===== src/rtl/i2c_master.sv =====
// Single-byte I2C initiator: START, 7-bit address + R/W, ACK check, one data
// byte written or read, then STOP. SCL is push-pull; SDA is open-drain
// through SDA_OE. Every bus slot is four quarters of CLK_DIV clocks each.
//
// state   | meaning
// --------+---------------------------------------------------------------
// S_IDLE  | bus idle, waiting for ENB && START
// S_START | START condition slot
// S_ADDR  | 8 slots: address MSB first, R/W last
// S_AACK  | address ACK slot, SDA released and sampled
// S_WR    | 8 slots: write byte MSB first
// S_WACK  | write ACK slot, SDA released and sampled
// S_RD    | 8 slots: SDA released, bits shifted in MSB first
// S_MACK  | master NACK slot (single-byte read), read byte published
// S_STOP  | STOP condition slot
// S_DONE  | one-cycle completion pulse
module i2c_master #(
    parameter int CLK_DIV = 4
) (
    input  logic       CLK,
    input  logic       RESET,
    input  logic       ENB,
    input  logic       START,
    input  logic [6:0] ADDR,
    input  logic       RW,
    input  logic [7:0] WDATA,
    input  logic       SDA_IN,
    output logic       SCL,
    output logic       SDA_OE,
    output logic [7:0] RDATA,
    output logic       BUSY,
    output logic       DONE,
    output logic       ACK_ERR
);

    localparam int            QW     = (CLK_DIV > 1) ? $clog2(CLK_DIV) : 1;
    localparam logic [QW-1:0] Q_LAST = QW'(CLK_DIV - 1);

    typedef enum logic [3:0] {
        S_IDLE, S_START, S_ADDR, S_AACK, S_WR, S_WACK, S_RD, S_MACK, S_STOP, S_DONE
    } state_t;

    state_t        state;
    logic [QW-1:0] qcnt;
    logic [1:0]    quarter;
    logic [2:0]    bit_cnt;
    logic [7:0]    tx_sr;
    logic [7:0]    rx_sr;
    logic [7:0]    wdata_q;
    logic          rw_q;
    logic          sda_meta;
    logic          sda_sync;

    // Pad levels {scl, sda_oe} for a given slot type and quarter; bit_val is
    // the data bit being sent in address/write slots.
    function automatic logic [1:0] pins(input state_t st, input logic [1:0] q,
                                        input logic bit_val);
        case (st)
            S_START:                    pins = {q != 2'd3, q != 2'd0};
            S_ADDR, S_WR:               pins = {q[1], ~bit_val};
            S_AACK, S_WACK, S_RD, S_MACK: pins = {q[1], 1'b0};
            S_STOP:                     pins = {q != 2'd0, ~q[1]};
            default:                    pins = 2'b10;
        endcase
    endfunction

    // Two-flop synchroniser for the SDA pad level.
    always_ff @(posedge CLK or negedge RESET) begin
        if (!RESET) begin
            sda_meta <= 1'b1;
            sda_sync <= 1'b1;
        end else begin
            sda_meta <= SDA_IN;
            sda_sync <= sda_meta;
        end
    end

    // Transaction FSM with quarter/slot timing and registered pad outputs.
    always_ff @(posedge CLK or negedge RESET) begin
        if (!RESET) begin
            state         <= S_IDLE;
            qcnt          <= '0;
            quarter       <= 2'd0;
            bit_cnt       <= 3'd0;
            tx_sr         <= 8'd0;
            rx_sr         <= 8'd0;
            wdata_q       <= 8'd0;
            rw_q          <= 1'b0;
            {SCL, SDA_OE} <= 2'b10;
            RDATA         <= 8'd0;
            BUSY          <= 1'b0;
            DONE          <= 1'b0;
            ACK_ERR       <= 1'b0;
        end else begin
            DONE <= 1'b0;
            case (state)
                S_IDLE: begin
                    if (ENB && START) begin
                        state         <= S_START;
                        tx_sr         <= {ADDR, RW};
                        wdata_q       <= WDATA;
                        rw_q          <= RW;
                        qcnt          <= '0;
                        quarter       <= 2'd0;
                        BUSY          <= 1'b1;
                        ACK_ERR       <= 1'b0;
                        {SCL, SDA_OE} <= pins(S_START, 2'd0, 1'b0);
                    end
                end
                S_DONE: begin
                    state <= S_IDLE;
                end
                default: begin
                    if (qcnt != Q_LAST) begin
                        qcnt <= qcnt + 1'b1;
                    end else if (quarter != 2'd3) begin
                        qcnt          <= '0;
                        quarter       <= quarter + 2'd1;
                        {SCL, SDA_OE} <= pins(state, quarter + 2'd1, tx_sr[7]);
                    end else begin
                        // Slot boundary: pick the next slot and drive its Q0 levels.
                        qcnt    <= '0;
                        quarter <= 2'd0;
                        case (state)
                            S_START: begin
                                state         <= S_ADDR;
                                bit_cnt       <= 3'd0;
                                {SCL, SDA_OE} <= pins(S_ADDR, 2'd0, tx_sr[7]);
                            end
                            S_ADDR, S_WR: begin
                                if (bit_cnt == 3'd7) begin
                                    state         <= (state == S_ADDR) ? S_AACK : S_WACK;
                                    {SCL, SDA_OE} <= pins(S_AACK, 2'd0, 1'b0);
                                end else begin
                                    bit_cnt       <= bit_cnt + 3'd1;
                                    tx_sr         <= {tx_sr[6:0], 1'b0};
                                    {SCL, SDA_OE} <= pins(state, 2'd0, tx_sr[6]);
                                end
                            end
                            S_AACK: begin
                                bit_cnt <= 3'd0;
                                if (sda_sync) begin
                                    ACK_ERR       <= 1'b1;
                                    state         <= S_STOP;
                                    {SCL, SDA_OE} <= pins(S_STOP, 2'd0, 1'b0);
                                end else if (rw_q) begin
                                    state         <= S_RD;
                                    {SCL, SDA_OE} <= pins(S_RD, 2'd0, 1'b0);
                                end else begin
                                    state         <= S_WR;
                                    tx_sr         <= wdata_q;
                                    {SCL, SDA_OE} <= pins(S_WR, 2'd0, wdata_q[7]);
                                end
                            end
                            S_WACK: begin
                                if (sda_sync) ACK_ERR <= 1'b1;
                                state         <= S_STOP;
                                {SCL, SDA_OE} <= pins(S_STOP, 2'd0, 1'b0);
                            end
                            S_RD: begin
                                rx_sr         <= {rx_sr[6:0], sda_sync};
                                {SCL, SDA_OE} <= pins(S_RD, 2'd0, 1'b0);
                                if (bit_cnt == 3'd7) state <= S_MACK;
                                else bit_cnt <= bit_cnt + 3'd1;
                            end
                            S_MACK: begin
                                RDATA         <= rx_sr;
                                state         <= S_STOP;
                                {SCL, SDA_OE} <= pins(S_STOP, 2'd0, 1'b0);
                            end
                            S_STOP: begin
                                state         <= S_DONE;
                                DONE          <= 1'b1;
                                BUSY          <= 1'b0;
                                {SCL, SDA_OE} <= 2'b10;
                            end
                            default: begin
                                state         <= S_IDLE;
                                {SCL, SDA_OE} <= 2'b10;
                            end
                        endcase
                    end
                end
            endcase
        end
    end

endmodule


===== config.mk =====
export PLATFORM = asap7
export DESIGN_NAME = i2c_master
export DESIGN_NICKNAME = d
export VERILOG_FILES = /design/src/rtl/i2c_master.sv
export SDC_FILE = /design/constraint.sdc
export NUM_CORES = 1
export LEC_CHECK = 0
export BUFFER_PORTS_ARGS = -buffer_cell BUFx2_ASAP7_75t_R
export CORE_MARGIN = 1
export CORE_UTILIZATION = 35
export CORNER = TC
export DETAILED_ROUTE_END_ITERATION = 8
export PLACE_DENSITY = 0.53
export SYNTH_ARGS = -nofsm -noshare
export SYNTH_HDL_FRONTEND = slang
export SYNTH_SLANG_ARGS = --single-unit

===== constraint.sdc =====
# times in ps, capacitances in fF
create_clock -name CLK -period 660 [get_ports CLK]
set_clock_uncertainty 15 [all_clocks]
set_input_delay 132 -clock CLK [delete_from_list [all_inputs] [get_ports CLK]]
set_output_delay 132 -clock CLK [all_outputs]
set_load 5 [all_outputs]

## Word level (Yosys, flattened, before mapping)

Index checks and enable logic that the tools add are counted.

- Flip-flop bits (word level): 51
- Input bits: 21
- Output and inout bits: 13
- Logic and storage cells: 130

- Add/subtract/negate cells: 3
- Equality and inequality tests: 24
- Mux-type cells: 53
- Bitwise operators: 8
- Reductions and logical operators: 26

Operator list:

| kind | count |
|---|---|
| two-way mux 8 bit | 6 |
| one-hot mux 8 bit (2 select lines) | 2 |
| two-way mux 4 bit | 6 |
| one-hot mux 4 bit (6 select lines) | 1 |
| two-way mux 1 bit | 21 |
| == test 4 x 3 -> 1 bit (second input constant) | 4 |
| AND reduction 5 bit | 3 |
| two-way mux 2 bit | 5 |
| != test 2 bit (second input constant) | 5 |
| nonzero test 2 bit | 5 |
| OR reduction 2 bit | 5 |
| != test 3 bit (second input constant) | 3 |
| == test 4 x 2 -> 1 bit (second input constant) | 2 |
| == test 4 bit (second input constant) | 2 |
| NOT 1 bit | 8 |
| one-hot mux 1 bit (2 select lines) | 4 |
| one-hot mux 2 bit (2 select lines) | 2 |
| one-hot mux 2 bit (4 select lines) | 1 |
| one-hot mux 4 bit (2 select lines) | 1 |
| AND reduction 4 bit | 2 |
| AND reduction 8 bit | 1 |
| OR reduction 7 bit | 1 |
| two-way mux 3 bit | 2 |
| != test 3 x 1 -> 1 bit (second input constant) | 2 |
| other kinds (17) | 20 |

## Longest topological paths before layout

Gate-level depths: netlist of run 1.

- Word-level depth: 7
- Mapped depth: 8
- Mapped depth without buffers: 5

## Worst setup path before layout of run 1

OpenSTA, ideal clock, no wires.

- Kind: input port to flip-flop
- Start point: input port ENB
- End point: register state[1]
- Setup time: 8.6 ps
- Arrival time: 296.6 ps
- Required time: 636.4 ps
- Setup slack: 339.8 ps
- Stages on the path: 6
- Buffers on the path: 1
- Cell sequence: AND2x2 -> AND2x2 -> AO221x1 -> BUFx2 -> AO32x1 -> AO21x1

- Cells in the longest elaborated chain, start to end: 3

Ends and longest elaborated chain:

| element | line | RTL |
|---|---|---|
| from (decl) | 22 | `input logic ENB,` |
| logical AND 1 bit | 98 | `if (ENB && START) begin` |
| != test 2 bit (no line) | -- |  |
| AND reduction 5 bit (no line) | -- |  |
| to (signal assigned) | 132 | `state <= (state == S_ADDR) ? S_AACK : S_WACK;` |
| to (decl) | 43 | `state_t state;` |

Every way passes these cells.
A chain may end at the register's enable or synchronous reset.

## Worst setup path after layout of run 1

- Start point: register state[3]
- End point: register state[1]

- Cells in the longest elaborated chain, start to end: 7
- Elaborated cells on any way between the ends: 24
- Those cells by class: 14 x eq/ne; 6 x mux; 4 x reduce/logical

Ends and longest elaborated chain:

| element | line | RTL |
|---|---|---|
| == test 4 x 2 -> 1 bit | 124, 132 |  |
| two-way mux 3 bit | 132 |  |
| two-way mux 4 bit | 131 | `if (bit_cnt == 3'd7) begin` |
| one-hot mux 4 bit (6 select lines) | 124 | `case (state)` |
| two-way mux 4 bit | 116 | `end else if (quarter != 2'd3) begin` |
| two-way mux 4 bit | 114 | `if (qcnt != Q_LAST) begin` |
| one-hot mux 4 bit (2 select lines) | 96 | `case (state)` |

Parallel ways exist; a longest one is shown, timed or not. The select of a mux whose other input is x is not followed.

==> results of run 1 <==
[power by group through the flow]
stage | combinational, mW | sequential (mW) | clock [mW]
after floorplan | 0.170 | 0.142 | 0
after global placement | 0.175 | 0.159 | 0
after detailed placement | 0.175 | 0.158 | 0
after CTS | 0.175 | 0.156 | 0.0531
after global routing | 0.184 | 0.159 | 0.0559
final | 0.175 | 0.156 | 0.0521
[per-layer routing]
metal  up-vias  GRT usage
M6           0          0
M3         139      0.109
M1        1090          -
M4          28     0.0187
M2        1555      0.147
M7           -          0
M5           0     0.0145
[worst max-delay path: cells and delay by family, from the launching register on]
kind,cells,cell delay (ps)
simple gates,2,161
flops,1,121
compound gates,3,105
[sequential cells by signal, summed over array words and instances (netlist names)]
| signal | count |
|---|---|
| ACK_ERR | 1 |
| BUSY | 1 |
| DONE | 1 |
| RDATA | 8 |
| SCL | 1 |
| SDA_OE | 1 |
| bit_cnt | 3 |
| qcnt | 2 |
| quarter | 2 |
| rw_q | 1 |
| rx_sr | 8 |
| sda_meta | 1 |
| sda_sync | 1 |
| state | 4 |
| tx_sr | 8 |
| wdata_q | 8 |
[area by class of cell]
cell class,count,share of cell area
clock buffers,7,0.0166
clock inverters,1,0.00185
inverters,36,0.0333
multi-input cells,183,0.392
flip-flops and latches,51,0.408
well taps,78,0.0480
tie cells,51,0.0471
repair buffers,34,0.0527
[logic make-up (layout without fill, tap and decap cells)]
kind of cell,count (synthesis),in the layout,synth area share
xor gates and xnor gates,1,1,0.00391
DFF,51,51,0.471
buffers and inverters,52,78,0.0753
AOI/OAI and AO/OA,83,83,0.221
other,1,51,0.00107
and+or+nand+nor,99,99,0.227
[worst max-delay path by stage]
stage | start | to
floorplan | ENB | state[1]
global placement | state[3] | state[1]
detailed placement | state[3] | state[1]
CTS | state[3] | state[1]
global route | state[3] | state[1]
finish | state[3] | state[1]
[synthesized netlist by cell type, drive strengths merged]
master,count,area share
AND3,9,0.019
AND5,7,0.020
XOR2,1,0.0039
OAI21,9,0.026
NAND2,30,0.065
OR2,3,0.0071
AOI22,1,0.0036
OR5,1,0.0028
AND2,10,0.021
OA211,3,0.0085
AOI211,2,0.0085
AO32,4,0.011
BUF,16,0.037
AO221,7,0.025
AO21,24,0.051
NOR2,13,0.028
AOI21,7,0.020
DFFASRHQN,51,0.47
AND4,10,0.025
OR4,3,0.0078
OA31,1,0.0053
NAND3,2,0.0078
TIEHI,1,0.0011
INV,36,0.038
OR3,11,0.023
OA21,25,0.062
[metrics by stage]
| stage | setup slack [ps] | utilization | std cells | instance area, µm² |
|---|---|---|---|---|
| global placement | 247 | 0.409 | 433 | 46.5 |
| finish | 237 | 0.416 | 441 | 47.3 |
| CTS | 237 | 0.416 | 441 | 47.3 |
| detailed placement | 241 | 0.409 | 433 | 46.5 |
| floorplan | 340 | - | 337 | 43.2 |
| global route | 220 | 0.416 | 441 | 47.3 |
==> results.ini, run 1 <==
[detailed_routing]
drt_iter0_markers = 76
routedWlPerCell_um = 1.79
postRouteAntennaNets = 0
wl_m2_um = 339
via_per_inst = 6.38
drt_wl_total_um = 789
drc = 0
wl_m3_um = 366
dr_wl_m4_um = 63
vias = 2812
highest_layer = M5
drtPass1Iterations = 4

[cells_and_area]
syn_to_final_growth_pct = 15.4
n_fill_cell = 594
antennaDiodeCount = 0
final_cell_mix = DFFASRHQNx1 (51), TIEHIx1 (51), INVx1 (36)
multiInputGateArea_um2 = 18.6
nets = 383
drive_above_1_share = 0.240
seq_area_um2 = 19.3

[critical_path]
crit_chain = AND4x1, AND2x2, AO221x1, AO32x1, AO21x1
r2r_end = state[1]
required_ps = 688
start_kind = flip-flop
regToRegStartpoint = state[3]
r2r_cells = 5
slowest_stage = DFFASRHQNx1
worstSetupPathType = reg -> reg
crit_path_end_kind = flip-flop
cp_max_fo = 19
max_stage_delay_ps = 121
worstPathArrival_ps = 450
reg2reg_slack_ps = 237

[worst_hold_path]
min_from = sda_meta
holdPathStages = 1
hold_path_class = reg -> reg
hold_end = sda_sync

[yosys]
ys_seq_area_frac = 0.471
ys_warn_count = 1
yosysUniqueCellTypes = 32
syn_avg_cell_area_um2 = 0.143
syn_area_um2 = 41.0
ys_ff_latch = 51
synthCells = 287

[clocking]
h-tree-depth = 2
cts.clk_slew.worst_paths_ps = 30
cts_resized = 0
cts_buffer_depth = 2
hold_buffers = 0
post-cts-setup-buffers = 0
worstSkewPairLatency_ps = 59
clock_sinks = 51
root_buffer = BUFx4
cts_tree = done
cts_buffers = 5

[global_routing]
grt_max_degree = 31
grtUsageTotal = 0.0588
grt_pass1_wl_um = 1260
grt.overflow.total = 0
grt_pass1_vias = 2502

[power]
p_sw_mw = 0.161
p_clk_frac = 0.136
p_leak_nw = 31.6
finalPower_mw = 0.383
powerDensity_nw_per_um2 = 8100
ir_drop_mv = 2.36
power.internal_mw = 0.223
p_seq_frac = 0.407
sw_frac_of_total = 0.419
pwr-share-comb = 0.457

[timing]
finalSetupViolCount = 0
worstMarginPinSlew_ps = 140
grt_setup_unrepaired = no
clock.fmax_mhz = 2370
fin_crit_ps = 423
slew_violations = 0
worst_hold_slack_ps = 30.3
setup-tns-final_ps = 0
finalCritPeriodShare = 0.641
hold_violations = 0
relSlewSlack = 0.564

[placed_design]
gp_congestion = 0.531
port_buffers = 33
dp_hpwl_um = 576

[floorplan]
start_util = 0.361
fp.dieW_um = 12.8
io_pins = 34
die_area_um2 = 165
fp.coreArea_um2 = 114
die_h_um = 12.8
rows = 39

[job]
drv_cap = 0

[status]
status = finished, final reports clean

No activity file was read; power rests on OpenSTA's default activity.
==> run 2, diff against run 1 <==
- clock period: 660 -> 430 ps (I/O delays scaled with it)
==> run 2 against run 1 <==
Compared with the run above: critical path depth unchanged; worst hold slack got worse by 22 ps; cell count rose by 0.91%; sequential share of layout area down 0.36 points; combinational power grew 67%; sequential power increased by 42%; clock power grew 58%; flip-flop and latch count is the same; via count is 1.2% higher.
==> results.ini, run 2 (synthesis gave the netlist of run 1 again) <==
[critical_path]
start_kind = flip-flop
crit_chain = AND2x2, NAND2x1, AOI22x1, NAND2x2, OA21x2
path_delay_family = simple AND/OR/NAND/NOR gates
cp_max_fo = 17
required_ps = 457
crit_path_end_kind = flip-flop
crit_cells = 5
slowest_stage = DFFASRHQNx1
worstPathArrival_ps = 393
crit_buf_inv = 0
r2r_cells = 5
worstSetupPathType = reg -> reg
reg2reg_slack_ps = 64
max_stage_delay_ps = 101

[cells_and_area]
syn_to_final_growth_pct = 16.4
antennaDiodeCount = 0
drive_above_1_share = 0.248
final_core_util = 0.420
multiInputGateArea_um2 = 18.6
n_fill_cell = 614
final_cell_mix = DFFASRHQNx1 (51), TIEHIx1 (51), INVx1 (36)
seq_area_um2 = 19.3
nets = 387

[timing]
setup_ws_ps = 64.1
slew_violations = 0
worst_hold_slack_ps = 8.40
clock.fmax_mhz = 2730
finalSetupViolCount = 0
fin_crit_ps = 366
relSlewSlack = 0.510
grt_setup_unrepaired = no
finalCritPeriodShare = 0.851
setup-tns-final_ps = 0
worstMarginPinSlew_ps = 157
hold_violations = 0

[clocking]
post-cts-setup-buffers = 0
hold_buffers = 0
root_buffer = BUFx4
cts_tree = done
cts_buffers = 5
cts_buffer_depth = 2
cts.clk_slew.worst_paths_ps = 28
cts_resized = 0
h-tree-depth = 2
worstSkewPairLatency_ps = 59
clock_sinks = 51

[placed_design]
dp_hpwl_um = 589
gp_congestion = 0.568
dpl_worst_slack_ps = 76.9
port_buffers = 33

[detailed_routing]
routedWlPerCell_um = 1.78
postRouteAntennaNets = 0
vias = 2846
drtPass1Iterations = 4
wl_m3_um = 382
wl_m2_um = 334
drt_wl_total_um = 793
drc = 0
highest_layer = M5
dr_wl_m4_um = 53
via_per_inst = 6.40
drt_iter0_markers = 60

[global_routing]
grt.overflow.total = 0
grt_pass1_vias = 2548
grt_pass1_wl_um = 1250
grt_max_degree = 35
grtUsageTotal = 0.0596

[power]
ir_drop_mv = 4.12
power.internal_mw = 0.349
pwr-share-comb = 0.490
p_clk_frac = 0.138
p_leak_nw = 32.3
powerDensity_nw_per_um2 = 12500
sw_frac_of_total = 0.414
p_seq_frac = 0.372
p_sw_mw = 0.247

[job]
drv_cap = 0

[floorplan]
die_h_um = 12.8
die_area_um2 = 165
start_util = 0.361
rows = 39
io_pins = 34
fp.dieW_um = 12.8
fp.coreArea_um2 = 114

[status]
status = finished, final reports clean

[worst_hold_path]
hold_path_class = in -> reg
holdPathStages = 1

-- run 2: cell types whose count changed in the layout (fill, tap and decap cells not counted) --
| cell | previous run | this run |
|---|---|---|
| BUFx8 | 0 | 2 |
| BUFx10 | 1 | 0 |
| BUFx3 | 1 | 5 |
| BUFx2 | 34 | 33 |
-- run 2: metrics by stage --
| stage | area, µm² | instances | total power [mW] |
|---|---|---|---|
| after floorplan | 43.2 | 337 | 0.478 |
| after global placement | 46.8 | 437 | 0.518 |
| after detailed placement | 46.8 | 437 | 0.517 |
| after CTS | 47.8 | 445 | 0.598 |
| after global routing | 47.8 | 445 | 0.620 |
| final | 47.8 | 445 | 0.597 |
-- run 2: routing by layer --
metal | up-vias | track usage
M6 | 0 | 0
M3 | 132 | 0.114
M1 | 1098 | -
M5 | 0 | 0.0168
M2 | 1590 | 0.143
M4 | 26 | 0.0175
M7 | - | 0
-- run 2: final timing paths --
check	to	from
max	tx_sr[1]	state[1]
min	sda_meta	SDA_IN
max reg2reg	tx_sr[1]	state[1]
min reg2reg	sda_sync	sda_meta
max in group asynchronous	tx_sr[2]	RESET
min in group asynchronous	RDATA[5]	RESET
-- run 2: cell type report --
class | instances | area share
tie cells | 51 | 0.0467
clock buffers | 7 | 0.0180
repair buffers | 38 | 0.0595
multi-input cells | 183 | 0.389
inverters | 36 | 0.0330
clock inverters | 1 | 0.00183
flip-flops and latches | 51 | 0.405
well taps | 78 | 0.0476
-- run 2: power groups by stage --
stage          sequential [mW]  combinational (mW)  clock [mW]
2_1_floorplan            0.218               0.261           0
3_3_place_gp             0.226               0.291           0
3_5_place_dp             0.225               0.292           0
4_1_cts                  0.222               0.292      0.0845
5_1_grt                  0.225               0.306      0.0888
6_report                 0.222               0.293      0.0822
-- run 2: worst reg2reg max path: cells and delay by family, from the launching register on --
family             cells  stage delay (ps)
and+or+nand+nor        3              157
DFF                    1              101
AOI/OAI and AO/OA      2               76
==> run 3, diff against run 2 <==
- CORE_UTILIZATION: 35 -> 51
- PLACE_DENSITY: 0.53 -> 0.71
==> run 3 against run 2 <==
Compared with the run above: non-clock buffer count increased by 1; worst hold slack better by 14 ps; global-route usage is 1.6 points higher; fmax is 0.15% higher; worst setup slack better by 0.54 ps; routed wire length shrank 9.5%; combinational power shrank 2%; cell count decreased by 2.9%; critical path type unchanged; largest power group unchanged.
==> results.ini, run 3 (synthesis gave the netlist of run 1 again) <==
[clocking]
cts_tree = done
clock_sinks = 51
h-tree-depth = 2
hold_buffers = 0
cts.clk_slew.worst_paths_ps = 45
root_buffer = BUFx2
cts_buffers = 5
cts_buffer_depth = 2
post-cts-setup-buffers = 0
worstSkewPairLatency_ps = 59
cts_resized = 0

[cells_and_area]
nets = 388
final_cell_mix = DFFASRHQNx1 (51), TIEHIx1 (51), BUFx2 (39)
antennaDiodeCount = 0
syn_to_final_growth_pct = 15.3
drive_above_1_share = 0.250

[global_routing]
grt.overflow.total = 0
grtUsageTotal = 0.0760
grt_max_degree = 37
grt_pass1_wl_um = 1210
grt_pass1_vias = 2625

[critical_path]
start_kind = flip-flop
required_ps = 459
cp_max_fo = 17
worstPathArrival_ps = 395
crit_path_end_kind = flip-flop
r2r_end = tx_sr[1]
reg2reg_slack_ps = 65
r2r_cells = 5
worstSetupPathType = reg -> reg
regToRegStartpoint = state[1]
cp-startpoint = state[1]

[power]
ir_drop_mv = 3.69
p_leak_nw = 32.2
powerDensity_nw_per_um2 = 12400
finalPower_mw = 0.587

[timing]
fin_crit_ps = 365
grt_setup_unrepaired = no
setup-tns-final_ps = 0
worstMarginPinSlew_ps = 179
hold_violations = 0
slew_violations = 0
clock.fmax_mhz = 2740
finalSetupViolCount = 0
relSlewSlack = 0.442
finalCritPeriodShare = 0.850

[detailed_routing]
drt_iter0_markers = 111
drt_wl_total_um = 718
postRouteAntennaNets = 0
drtPass1Iterations = 3
via_per_inst = 6.64
routedWlPerCell_um = 1.66
drc = 0
vias = 2869

[worst_hold_path]
min_from = SDA_IN
hold_end = sda_meta
holdPathStages = 2
hold_path_class = in -> reg

[placed_design]
port_buffers = 33
dp_hpwl_um = 548
gp_congestion = 0.620

[floorplan]
fp.coreArea_um2 = 77.0
die_h_um = 11.0
fp.dieW_um = 11.0
rows = 32
start_util = 0.533
io_pins = 34
die_area_um2 = 120

[status]
status = finished, final reports clean

[job]
drv_cap = 0

[run 3: cell types whose count changed in the layout (fill, tap and decap cells not counted)]
cell,previous run,this run
BUFx8,2,1
BUFx10,0,1
BUFx2,33,39
INVx4,1,0
INVx3,0,1
BUFx4,5,0
[run 3: worst max path at each step]
stage	end	slack, ps	cells after the start
2_1_floorplan	rx_sr[5]	110	8
3_5_place_dp	tx_sr[1]	80	5
4_1_cts	tx_sr[1]	72	5
6_report	tx_sr[1]	65	5
3_3_place_gp	tx_sr[1]	89	5
5_1_grt	tx_sr[1]	54	5
[run 3: cell type report]
class,count,area [µm²]
clock buffers,7,0.744
clock inverters,1,0.0729
fillers,434,29.7
inverters,36,1.57
multi-input cells,183,18.6
flip-flops and latches,51,19.3
well taps,64,1.87
tie cells,51,2.23
repair buffers,39,2.92
[run 3: worst max-delay path, cell delays in order, from the launching register on]
cell and delay, ps:
DFFASRHQNx1 105, AND2x2 63, NAND2x1 42, AOI22x1 44, NAND2x2 47, OA21x2 32
[run 3: metal layers]
layer	vias to the layer above	wire, µm	global-route usage
M5	0	29	0.0237
M1	1100	-	-
M3	182	348	0.144
M2	1558	266	0.184
M7	-	0	0
M4	29	74	0.0211
M6	0	0	0
[run 3: stage by stage]
stage	hold WS, ps	instance area [µm²]	util	worst slack, ps	std cells
6_report	22.1	47.3	0.614	64.7	432
4_1_cts	3.61	47.2	0.613	72.1	431
3_3_place_gp	31.9	46.4	0.603	88.9	423
3_5_place_dp	32.8	46.4	0.603	79.8	423
2_1_floorplan	31.6	43.2	-	110	337
5_1_grt	16.0	47.3	0.614	54.3	432
[run 3: power breakdown]
group / leakage (nW) / internal [mW] / switching (mW)
logic: 22.9 / 0.131 / 0.157
clock network: 0.964 / 0.0304 / 0.0433
registers: 8.37 / 0.180 / 0.0448
total: 32.2 / 0.341 / 0.245
